$ cat src/rtl/fp_mul_norm_pack.sv
// Final stage of the FP multiplier: left-normalises the stage-3 product one bit
// per cycle, then packs it into IEEE-754 single precision with ovf/uf/zero flags.
module fp_mul_norm_pack #(
    parameter int MAX_SHIFT = 23
) (
    input  logic        clk,
    input  logic        rst_n,
    input  logic [23:0] c1_m,
    input  logic [7:0]  c1_e,
    input  logic        c1_s,
    input  logic        in_valid,
    output logic        in_ready,
    output logic [31:0] result,
    output logic        out_valid,
    input  logic        out_ready,
    output logic        ovf,
    output logic        uf,
    output logic        zero,
    output logic [1:0]  dbg_state
);

    // Handshake: a transfer happens on a rising edge where valid && ready are both 1;
    // valid never depends on ready, and payload is held stable while valid && !ready.
    typedef enum logic [1:0] {
        IDLE = 2'd0,
        NORM = 2'd1,
        HOLD = 2'd2
    } state_t;

    localparam logic [4:0] MAX_CNT = 5'(MAX_SHIFT);

    state_t      state;
    logic [23:0] m;
    logic [7:0]  e;
    logic        s;
    logic [4:0]  cnt;

    // in_ready is forced low during reset even though state already reads IDLE.
    assign in_ready  = rst_n && (state == IDLE);
    assign out_valid = (state == HOLD);
    assign dbg_state = state;

    always_ff @(posedge clk or negedge rst_n) begin
        if (!rst_n) begin
            state  <= IDLE;
            result <= 32'h0;
            ovf    <= 1'b0;
            uf     <= 1'b0;
            zero   <= 1'b0;
            m      <= 24'h0;
            e      <= 8'h0;
            s      <= 1'b0;
            cnt    <= 5'd0;
        end else begin
            case (state)
                IDLE: begin
                    if (in_valid) begin
                        m     <= c1_m;
                        e     <= c1_e;
                        s     <= c1_s;
                        cnt   <= 5'd0;
                        ovf   <= 1'b0;
                        uf    <= 1'b0;
                        zero  <= 1'b0;
                        state <= NORM;
                    end
                end
                NORM: begin
                    // One priority rule per cycle; the first match wins.
                    if (m == 24'h0) begin
                        result <= {s, 31'h0};
                        zero   <= 1'b1;
                        state  <= HOLD;
                    end else if (e == 8'hFF) begin
                        result <= {s, 8'hFF, 23'h0};
                        ovf    <= 1'b1;
                        state  <= HOLD;
                    end else if (e == 8'h00) begin
                        result <= {s, 31'h0};
                        uf     <= 1'b1;
                        zero   <= 1'b1;
                        state  <= HOLD;
                    end else if (m[23]) begin
                        result <= {s, e, m[22:0]};
                        state  <= HOLD;
                    end else if (e == 8'h01 || cnt == MAX_CNT) begin
                        // Exponent would underflow, or the shift budget is spent.
                        result <= {s, 31'h0};
                        uf     <= 1'b1;
                        zero   <= 1'b1;
                        state  <= HOLD;
                    end else begin
                        m   <= {m[22:0], 1'b0};
                        e   <= e - 8'd1;
                        cnt <= cnt + 5'd1;
                    end
                end
                HOLD: begin
                    if (out_ready) begin
                        state <= IDLE;
                    end
                end
                default: state <= IDLE;
            endcase
        end
    end

endmodule

$ cat config.mk
export PLATFORM = asap7
export DESIGN_NAME = fp_mul_norm_pack
export DESIGN_NICKNAME = d
export VERILOG_FILES = /design/src/rtl/fp_mul_norm_pack.sv
export SDC_FILE = /design/constraint.sdc
export NUM_CORES = 1
export LEC_CHECK = 0
export ABC_AREA = 0
export BUFFER_PORTS_ARGS = -buffer_cell BUFx2_ASAP7_75t_R
export CAP_MARGIN = 15
export CORE_ASPECT_RATIO = 2
export CORE_MARGIN = 1
export CORE_UTILIZATION = 60
export CORNER = TC
export CTS_BUF_LIST = BUFx8_ASAP7_75t_R
export DETAILED_ROUTE_END_ITERATION = 16
export GPL_TIMING_DRIVEN = 0
export MAX_ROUTING_LAYER = M5
export PLACE_DENSITY_LB_ADDON = 0.25
export SKIP_LAST_GASP = 1
export SYNTH_ARGS = -nofsm -noshare
export SYNTH_HDL_FRONTEND = slang
export SYNTH_SLANG_ARGS = --single-unit
$ cat constraint.sdc
# times in ps, capacitances in fF
create_clock -name clk -period 610 [get_ports clk]
set_clock_uncertainty 10 [all_clocks]
set_input_delay 0 -clock clk [delete_from_list [all_inputs] [get_ports clk]]
set_output_delay 0 -clock clk [all_outputs]
set_load 0.5 [all_outputs]
# Yosys cells after proc, flatten, opt, wreduce, memory -nomap -nowiden
# Index checks and enable logic that the tools add are counted.
[classes]
n_eq_ne = 19
n_addsub = 2
reduce_logical = 15
n_mux = 46
[op_table]
columns = ["operator", "n"]
rows = [
  ["$mux 32", 5],
  ["$mux 24", 6],
  ["$mux 8", 6],
  ["$pmux 24 s2", 1],
  ["$mux 5", 6],
  ["$logic_not 24->1", 1],
  ["$pmux 8 s2", 1],
  ["$mux 2", 7],
  ["$ne 2x2->1 const B", 7],
  ["$pmux 5 s2", 1],
  ["$reduce_and 5->1", 2],
  ["$mux 1", 9],
  ["$ne 3x3->1 const B", 3],
  ["$eq 8x1->1 const B", 1],
  ["$eq 8x8->1 const B", 1],
  ["$logic_not 8->1", 1],
  ["$ne 4x4->1 const B", 2],
  ["$sub 8x1->8 const B", 1],
  ["$reduce_and 7->1", 1],
  ["$ne 6x6->1 const B", 1],
  ["$pmux 1 s2", 3],
  ["$pmux 2 s3", 1],
  ["$reduce_and 6->1", 1],
  ["$add 5x1->5 const B", 1],
  ["other kinds (12)", 13],
]
[totals]
output_inout_bits = 39
reg_bits = 75
inputBits = 37
elab_cells = 92

# Logic depth before layout (Yosys ltp)
# Gate-level depths: netlist of run 1.
[logic_depth]
depth_word = 8
mapped_depth = 9
depth_no_buf = 7

# Least setup slack after synthesis of run 1
# OpenSTA, ideal clock, no wires.
[synth_timing]
path_kind = "register to register"
startpoint = "register e[3]"
endpoint = "register m[19]"
synth_period_minus_slack_ps = 331.7
t_required_ps = 581.2
path_buffers = 2
t_arrival_ps = 302.9
stages_incl_launch_ff = 9
setup_time_ps = 18.8
path_slack_ps = 278.3
cell_sequence = "DFFASRHQNx1 > AND4x1 > AND5x1 > OA31x2 > OR3x1 > BUFx6f > BUFx3 > AO221x1 > OA21x2"
[synth_between]
elab_chain_len = 4
word_cells_on_any_way = 8
cone_classes = "eq/ne: 5; reduce/logical: 3"
[synth_rtl]
columns = ["item", "line_no", "rtl"]
rows = [
  ["start: declaration", "34", "logic [7:0] e;"],
  ["start signal: assignment", "94", "e <= e - 8'd1;"],
  ["$eq 8x1->1", "86", "end else if (e == 8'h01 || cnt == MAX_CNT) begin"],
  ["$logic_or 1x1->1", "86", ""],
  ["$ne 2x2->1 (no line)", "n/a", ""],
  ["$reduce_and 7->1 (no line) (*)", "n/a", ""],
  ["end signal: assignment", "58", "m <= c1_m;"],
  ["end signal: assignment", "93", "m <= {m[22:0], 1'b0};"],
  ["end: declaration", "33", "logic [23:0] m;"],
]
# Every way passes the cells marked *; elsewhere a longest branch is shown, timed or not.
# A chain may end at the register's enable or synchronous reset.

# Worst setup path in the final report of run 1
[layout_timing]
startpoint = "register e[3]"
endpoint = "register m[8]"
# The elaborated chain is that of the path after synthesis.

==> metrics.txt, run 1 <==
status finished, final reports clean; Yosys top cell by area DFFASRHQNx1; Final setup viols 0; critical path class flip-flop to flip-flop; synth top area cells DFFASRHQNx1 49%, OAI21x1 6.1%, OA21x2 5.7%; Root Buffer BUFx8; initial core utilization 60.9%; HPWL Detailed ~950 um; Max-slew headroom 62.8%; Inserted Diodes 0; period utilization approximately three fifths; GPL Wtd Cong 0.553; post-route insts no fill approximately 740; Syn Area/Cell 0.146 sq um; async set-reset flop share out of synthesis 100%; Post-Syn Area 57.5 sq um; flop-to-flop setup slack 242 ps; Sink Count 75; IO Port Bufs between 70 and 80; num rows 51; largest net degree at the start of global routing 31; CTS buffer count 9; max_cap viols 0; First DRT Iteration DRCs around 120; first-pass GRT wire length 2.12 mm; Initial DRT Pass Iterations 4; worst hold path class input port to flip-flop; total power roughly 860 uW; power density over the cells 11000 mW/mm^2; GR M3 Demand/Resource 27.3%; Die W 8.93 um; Arrival @ worst endpoint 394 ps; P&R area growth vs syn 35.2%; Hold Fails Final Rpt 0; final wirelength 1.30 mm; ANT nets after route 0; H-tree depth reported by CTS 3; Yosys reg bits 75; gr usage total 15.5%; CP Data Required Time 636 ps; Cells after DPL 646; DRC viols 0; layout cell share with drive strength beyond 1 roughly 39%; unique cell type count in the Yosys netlist 34; cells after synthesis 393; Final Slew Violations 0; Setup TNS 0 ps; Ys Warns 1; Min Clock Period, post-route 368 ps; Post-CTS Resized 0; full die area 141 sq um; P_leak roughly 52 nW; via count 4778; unrepaired setup endpoints after global routing no; Highest Clock Rate 2720 MHz; register area share after synthesis between 40% and 50%; total grt overflow 0; Multi-input gate area roughly 23 sq um; CTS clk-pin slew, worst paths 16 ps; Worst Path Max Fanout 10; GRT Max-Usage Layer M3; I/O pin cnt 76; TritonCTS clock tree done; FF/Latch Area 28.4 sq um; fill count 398; Vias per Instance 6.45; Synth top cells by count 75 x DFFASRHQNx1, 71 x INVx1, 32 x OA21x2, 31 x OR3x1, 30 x OAI21x1; grt M2 use 23.4%; Core ar. 94.4 sq um; M4 global-route usage 2.82%; count leader, synth DFFASRHQNx1; Worst setup EP type flip-flop; maximum VDD drop 3120 uV; clock buffer depth 2; CP startpoint kind flip-flop; via count of the first global-routing pass approximately 4600; slew of the pin with the lowest slew margin 119 ps; DR WL/cell about 1.8 um; Worst-Skew Late Latency 54 ps; die height 15.9 um; Top FF cell, synth DFFASRHQNx1; area share of the largest cell type after synthesis 49.4%; nets 671
-- metal layers --
metal	vias up	wire length (um)
M7	-	0
M6	0	0
M5	0	58
M4	59	153
M3	433	719
M2	2511	373
M1	1775	-
-- cells by family (layout without fill, tap and decap cells) --
| family | Yosys count | after routing | synth area share, % |
|---|---|---|---|
| buffers and inverters | 100 | 272 | 9.78 |
| AOI/OAI and AO/OA | 129 | 129 | 26.0 |
| DFF | 75 | 75 | 49.4 |
| other | 1 | 75 | 0.0760 |
| and+or+nand+nor | 88 | 88 | 14.7 |
-- path summary, 6_finish.rpt --
path,from,endpoint,cells past startpoint
setup / recovery,e[3],m[8],8
hold / removal,in_valid,uf,4
setup reg to reg,e[3],m[8],8
hold reg to reg,result[16],result[16],1
max in group asynchronous,rst_n,dbg_state[0],7
min in group asynchronous,rst_n,result[4],6
-- what timing repair did --
item,4_1_cts,5_1_grt
setup buffers,0,0
hold endpoints to repair,61,0
hold buffers,79,0
-- power by group --
group	internal (mW)	switching [mW]	total, mW	leakage, nW
Clock	0.0598	0.0553	0.115	2.92
Combinational	0.220	0.223	0.443	36.0
Sequential	0.241	0.0582	0.299	12.9
Total	0.520	0.337	0.857	51.8
-- cell usage in the layout, fill, tap and decap left out, types with 3 or more instances in the layout --
master / count
OR4x1: 4
AND3x1: 12
AND2x2: 3
OAI21x1: 30
AO21x1: 24
NAND2x1: 8
BUFx3: 6
BUFx8: 10
AND5x1: 4
OR2x2: 5
DFFASRHQNx1: 75
INVx1: 71
AO32x1: 6
AND4x1: 12
TIEHIx1: 75
AOI21x1: 6
OR3x1: 31
BUFx6f: 3
INVx5: 3
NOR2x1: 5
INVx2: 3
AO221x1: 22
BUFx2: 169
OA21x2: 32
-- critical path, stage by stage, from the launching register on --
cell         delay, ps
DFFASRHQNx1         83
AND4x1              48
AND5x1              54
OA31x2              35
OR3x1               18
BUFx6f              22
BUFx3               28
AO221x1             27
OA21x2              23
-- sequential cells by signal (all words and copies together) (netlist names) --
| register | count |
|---|---|
| dbg_state | 2 |
| s | 1 |
| cnt | 5 |
| result | 32 |
| e | 8 |
| uf | 1 |
| ovf | 1 |
| zero | 1 |
| m | 24 |
-- metrics by stage --
step	setup WS (ps)	utilization (%)	instance area [sq um]	hold WS [ps]
6_report	242	82.4	77.8	4.44
5_1_grt	236	82.4	77.8	4.60
4_1_cts	250	82.4	77.8	1.34
3_5_place_dp	257	73.9	69.8	13.1
3_3_place_gp	259	73.3	69.2	16.1
2_1_floorplan	278	-	60.8	-31.2
-- cell type report --
type / instances / area share (%)
tie cells: 75 / 4.22
flip-flops and latches: 75 / 36.5
plain buffers: 26 / 2.94
inverters: 74 / 4.29
repair buffers: 156 / 15.2
clock inverters: 6 / 0.618
well taps: 102 / 3.82
clock buffers: 10 / 2.25
multi-input cells: 217 / 30.1
Power figures use the tool's default switching activity.
==> inputs of run 2 (changes only) <==
--- a/config.mk
+++ b/config.mk
@@ -10,7 +10,7 @@
 export CAP_MARGIN = 15
 export CORE_ASPECT_RATIO = 2
 export CORE_MARGIN = 1
-export CORE_UTILIZATION = 60
+export CORE_UTILIZATION = 58
 export CORNER = TC
 export CTS_BUF_LIST = BUFx8_ASAP7_75t_R
 export DETAILED_ROUTE_END_ITERATION = 16
==> constraint.sdc (replaced) <==
# times in ps, capacitances in fF
create_clock -name clk -period 360 [get_ports clk]
set_clock_uncertainty 10 [all_clocks]
set_input_delay 0 -clock clk [delete_from_list [all_inputs] [get_ports clk]]
set_output_delay 0 -clock clk [all_outputs]
set_load 0.5 [all_outputs]
==> run 2 against run 1 <==
Net effect:
- die area up 2.8%
- critical path depth up 1
- combinational power up 75%
- first-iteration DRC count up 12%
- hold slack worse by 2.7 ps
- final cell count up 0.81%
- sequential power up 69%
- fmax up 3.9%
- global-route usage up 0.14 points
- design area up 0.64%
==> metrics.txt, run 2 (synthesis gave the netlist of run 1 again) <==
Sink Count 75; power density over the cells 18700 mW/mm^2; Die W about 9 um; max_cap viols 0; Top Registers result (32), m (24), e (8); Core ar. 95.9 sq um; DR WL/cell ~1.9 um; Place WS roughly 5.4 ps; initial core utilization between 50% and 60%; Inserted Diodes 0; Final Slew Violations 0; GPL Wtd Cong approximately 0.57; final wirelength 1.39 mm; largest net degree at the start of global routing 29; first-pass GRT wire length 2.19 mm; slew of the pin with the lowest slew margin 102 ps; full die area roughly 150 sq um; maximum VDD drop 4840 uV; FF/Latch Area 28.4 sq um; CP Data Required Time 385 ps; Hold Fails Final Rpt 0; Biggest register result; status finished, final reports clean; CP startpoint kind flip-flop; Worst-Skew Late Latency 54 ps; worst path bufs/invs 3; Vias per Instance 6.46; worst-path cell chain BUFx3 > AND4x1 > AND4x1 > AO21x1 > OR3x1 > BUFx6f > BUFx4f > OR4x1 > OAI21x1; DRC viols 0; delay-heaviest family, CP simple AND/OR/NAND/NOR gates; Largest register FFs 32; CTS buffer count 9; Arrival @ worst endpoint 380 ps; nets 677; via count about 4800; layout cell share with drive strength beyond 1 39.2%; HPWL Detailed 986 um; critical path class flip-flop to flip-flop; Min Clock Period, post-route 354 ps; Worst Setup Slack, final 5.82 ps; via count of the first global-routing pass 4612; Worst Path Max Fanout 10; First DRT Iteration DRCs 137; Hold WS 1.76 ps; I/O pin cnt 76; Root Buffer BUFx8; Highest Clock Rate 2820 MHz; CP max stage cell DFFASRHQNx1; gr usage total 15.7%; period utilization between 90% and 100%; clock buffer depth 2; worst hold path class input port to asynchronous set/reset pin; IO Port Bufs 75; commonest non-fill, non-tap cells in the layout 168 x BUFx2, 75 x DFFASRHQNx1, 75 x TIEHIx1; Post-CTS Resized 0; die height between 15 and 20 um; TritonCTS clock tree done; num rows a little over 50; commonest non-fill, non-tap cell in the layout BUFx2; Initial DRT Pass Iterations 4; P_leak 52.5 nW; largest stage delay on the critical path a little over 80 ps; Max-slew headroom 68.2%; CTS clk-pin slew, worst paths 16 ps; Final setup viols 0; P&R area growth vs syn 36.1%; fill count 446; ANT nets after route 0; H-tree depth reported by CTS 3; Multi-input gate area between 20 and 25 sq um; crit-path most repeated cell AND4x1; Worst setup EP type flip-flop; total grt overflow 0
==> run 2: cell count changes in the layout (fill, tap and decap cells not counted), sizes merged <==
cell,before,now
BUF,192,198
==> run 2: power breakdown <==
part           switching (mW)  internal [mW]
clock network          0.0882         0.0989
logic                   0.390          0.385
registers              0.0975          0.408
==> run 2: worst min-delay path: stages <==
cell and delay, ps:
BUFx2 13, BUFx2 16, BUFx2 16, BUFx2 23, BUFx16f 26
==> run 2: what timing repair did <==
item                                   in CTS  in global routing
setup endpoints to repair                   0                 23
setup buffers                               0                  7
endpoints found under the hold margin      57                  0
hold buffers                               78                  0
==> run 2: metrics by stage <==
step           cells  power, mW  area, sq um  setup TNS, ps  util [%]
3_3_place_gp     644       1.22         69.2              0      72.2
5_1_grt          747       1.51         78.3         -0.788      81.6
4_1_cts          740       1.44         77.7              0      81.0
3_5_place_dp     646       1.24         69.9              0      72.8
2_1_floorplan    467       1.08         60.8              0         -
6_report         747       1.47         78.3              0      81.6
==> run 2: routing by layer <==
layer	routed length (um)	track usage, %	up-vias
M7	0	-	-
M6	0	-	0
M5	55	4.00	0
M4	154	2.75	64
M3	810	28.7	412
M2	365	22.0	2561
M1	-	-	1787
==> run 2: worst paths after layout <==
kind,slack (ps),endpoint,startpoint,cells past startpoint
worst max-delay path,6,cnt[3],e[6],9
worst min-delay path,2,m[3],rst_n,5
worst max register to register,6,cnt[3],e[6],9
worst min register to register,46,result[17],result[17],1
max in group asynchronous,283,e[6],rst_n,6
min in group clk,3,uf,in_valid,4
==> run 2: cell type report <==
class	instances	area share, %
buffer	26	2.92
clock buffer	10	2.23
clock inverter	6	0.484
inverter	74	4.26
multi-input combinational	217	29.9
sequential	75	36.3
tap	102	3.80
tie	75	4.19
timing repair buffer	162	15.8
==> inputs of run 3 (changes only) <==
--- a/config.mk
+++ b/config.mk
@@ -5,12 +5,12 @@
 export SDC_FILE = /design/constraint.sdc
 export NUM_CORES = 1
 export LEC_CHECK = 0
-export ABC_AREA = 0
+export ABC_AREA = 1
 export BUFFER_PORTS_ARGS = -buffer_cell BUFx2_ASAP7_75t_R
 export CAP_MARGIN = 15
 export CORE_ASPECT_RATIO = 2
 export CORE_MARGIN = 1
-export CORE_UTILIZATION = 58
+export CORE_UTILIZATION = 60
 export CORNER = TC
 export CTS_BUF_LIST = BUFx8_ASAP7_75t_R
 export DETAILED_ROUTE_END_ITERATION = 16
==> run 3 against run 2 <==
Net effect:
- non-clock buffer count increased by 34
- fmax increased by 1.0%
- die area grew 18%
- clock-buffer cell count is the same
- design area is 22% higher
- worst setup slack better by 3.6 ps
- hold slack improved by 3.4 ps
- utilization decreased by 1.0 points
- flip-flop and latch count is the same
==> metrics.txt, run 3 <==
period utilization 97.4%; Sink Count 75; fill count ~580; die height 17.6 um; H-tree depth reported by CTS 3; CP max stage cell DFFASRHQNx1; Biggest register result; XOR/XNOR Fraction of Synth Area 0.882%; ANT nets after route 0; Worst setup EP type flip-flop; combinational family with the most area after synthesis compound AO/OA/AOI/OAI gates; DRC viols 0; First DRT Iteration DRCs 95; synth top area cells DFFASRHQNx1 39%, OAI21x1 22%, NOR2x1 8.7%; critical path class flip-flop to flip-flop; TritonCTS clock tree done; Hold WS 5.16 ps; Crit. Startpoint dbg_state[1]; Final setup viols 0; commonest non-fill, non-tap cells in the layout 194 x BUFx2, 137 x OAI21x1, 83 x INVx1; total power 1.75 mW; combinational share of power about three fifths; Cells after DPL 805; via count of the first global-routing pass 5592; nets roughly 850; Worst Setup Slack, final 9.42 ps; final wirelength 1.57 mm; Int Power 891 uW; status finished, final reports clean; Worst Path Max Fanout 10; Largest register FFs 32; Core ar. around 120 sq um; Place WS -16.8 ps; P&R area growth vs syn 31.7%; Setup TNS 0 ps; P_leak 67.7 nW; Worst-Skew Late Latency around 55 ps; Yosys reg bits 75; maximum VDD drop between 6000 and 7000 uV; Psw 860 uW; layout cell share with drive strength beyond 1 between 30% and 40%; Hold Crit Depth 6; post-route insts no fill between 900 and 1000; CTS clk-pin slew, worst paths 16 ps; full die area 172 sq um; register area share after synthesis 39.1%; Net Sw Frac 49.1%; Post-Syn Area 72.7 sq um; largest stage delay on the critical path a little over 80 ps; worst r2r path cells 9; compound-gate portion of the synthesized area 30.6%; flop-to-flop setup slack 9 ps; total grt overflow 0; worst reg2reg path endpoint m[5]; Yosys top cell by area DFFASRHQNx1; crit-path most repeated cell BUFx3; unique cell type count in the Yosys netlist 28; Adder-Cell Fraction of Synth Area 0%; Arrival @ worst endpoint approximately 370 ps; CP startpoint kind flip-flop; count leader, synth OAI21x1; Top Registers result (32), m (24), e (8); IO Port Bufs 75; CP Data Required Time approximately 380 ps; gr usage total 15.1%; Root Buffer BUFx8; simple-gate share of the synthesized area 19.5%; Final Slew Violations 0; clock share of power around 11%; num rows 57; Syn Area/Cell 0.135 sq um; Die W approximately 9.8 um; CTS buffer count 9; Hold Fails Final Rpt 0; Inserted Diodes 0; worst hold path class input port to flip-flop; Top FF cell, synth DFFASRHQNx1; Highest Clock Rate 2850 MHz; crit path to m[5]; DR WL/cell 1.69 um; area share of the largest cell type after synthesis 39.1%; via count roughly 5800; unrepaired setup endpoints after global routing no; async set-reset flop share out of synthesis between 90% and 100%; slew of the pin with the lowest slew margin ~130 ps; Min Clock Period, post-route 351 ps; power density over the cells 18300 mW/mm^2; Vias per Instance roughly 6.2; I/O pin cnt 76; FF-to-FF Start dbg_state[1]; max_cap viols 0; Initial DRT Pass Iterations 4; clock buffer depth 2; initial core utilization 61.2%; share of power burned in registers 28.1%; HPWL Detailed 1.14 mm; Max-slew headroom 59.0%; Ys Warns 1; largest net degree at the start of global routing 30; worst-path cell chain INVx3 > NOR2x2 > INVx2 > BUFx3 > NOR3x1 > BUFx3 > AOI22x1 > BUFx2 > OAI21x1; GPL Wtd Cong 0.581; cells after synthesis 540; first-pass GRT wire length about 2.6 mm; Synth top cells by count 137 x OAI21x1, 83 x INVx1, 75 x DFFASRHQNx1, 72 x NOR2x1, 41 x NAND2x1; commonest non-fill, non-tap cell in the layout BUFx2
## run 3: logic make-up (layout without fill, tap and decap cells)
group | Yosys count | after routing
other | 1 | 75
and+or+nand+nor | 150 | 150
buffers and inverters | 121 | 325
AOI/OAI and AO/OA | 189 | 189
xor gates and xnor gates | 4 | 4
DFF | 75 | 75
## run 3: final cells by class
cell class	instances	area [sq um]	area share, %
multi-input cells	343	37.0	38.7
flip-flops and latches	75	28.4	29.7
repair buffers	189	14.4	15.0
inverters	88	4.01	4.19
well taps	114	3.32	3.47
tie cells	75	3.28	3.42
plain buffers	33	3.22	3.36
clock buffers	10	1.75	1.83
clock inverters	5	0.350	0.365
## run 3: worst min path at each step
stage,from,end,slack [ps]
4_1_cts,c1_m[0],m[0],3
3_3_place_gp,c1_s,s,15
3_5_place_dp,c1_s,s,15
6_report,c1_m[0],m[0],5
2_1_floorplan,rst_n,cnt[0],-31
5_1_grt,c1_m[0],m[0],6
## run 3: layer usage
metal	track usage [%]	routed length, um	up-vias
M4	2.38	121	62
M6	-	0	0
M5	3.15	55	0
M2	21.9	484	3143
M1	-	-	2203
M7	-	0	-
M3	28.1	913	347
## run 3: repair_timing
action / 4_1_cts / 5_1_grt
setup endpoints to repair: 22 / 53
hold endpoints to repair: 63 / 0
setup buffers: 1 / 11
hold buffers: 100 / 0
gates resized for setup: 0 / 2
pin swaps: 1 / 1
## run 3: power by group through the flow
stage,combinational [mW],sequential (mW),clock (mW)
3_5_place_dp,0.988,0.502,0
4_1_cts,1.03,0.496,0.190
3_3_place_gp,0.967,0.498,0
5_1_grt,1.12,0.499,0.197
6_report,1.07,0.492,0.190
2_1_floorplan,0.827,0.485,0
## run 3: worst max-delay path, delay by kind of cell (launching register included)
kind	cells	cell delay, ps
AO/OA/AOI/OAI	2	27
AND/OR/NAND/NOR	2	70
buffers and inverters	5	136
flip-flops	1	82
## run 3: stage by stage
stage          instance area (sq um)  util, %
2_1_floorplan                   76.0        -
3_3_place_gp                    84.8     71.3
3_5_place_dp                    85.3     71.8
4_1_cts                         94.8     79.8
5_1_grt                         95.8     80.6
6_report                        95.8     80.6
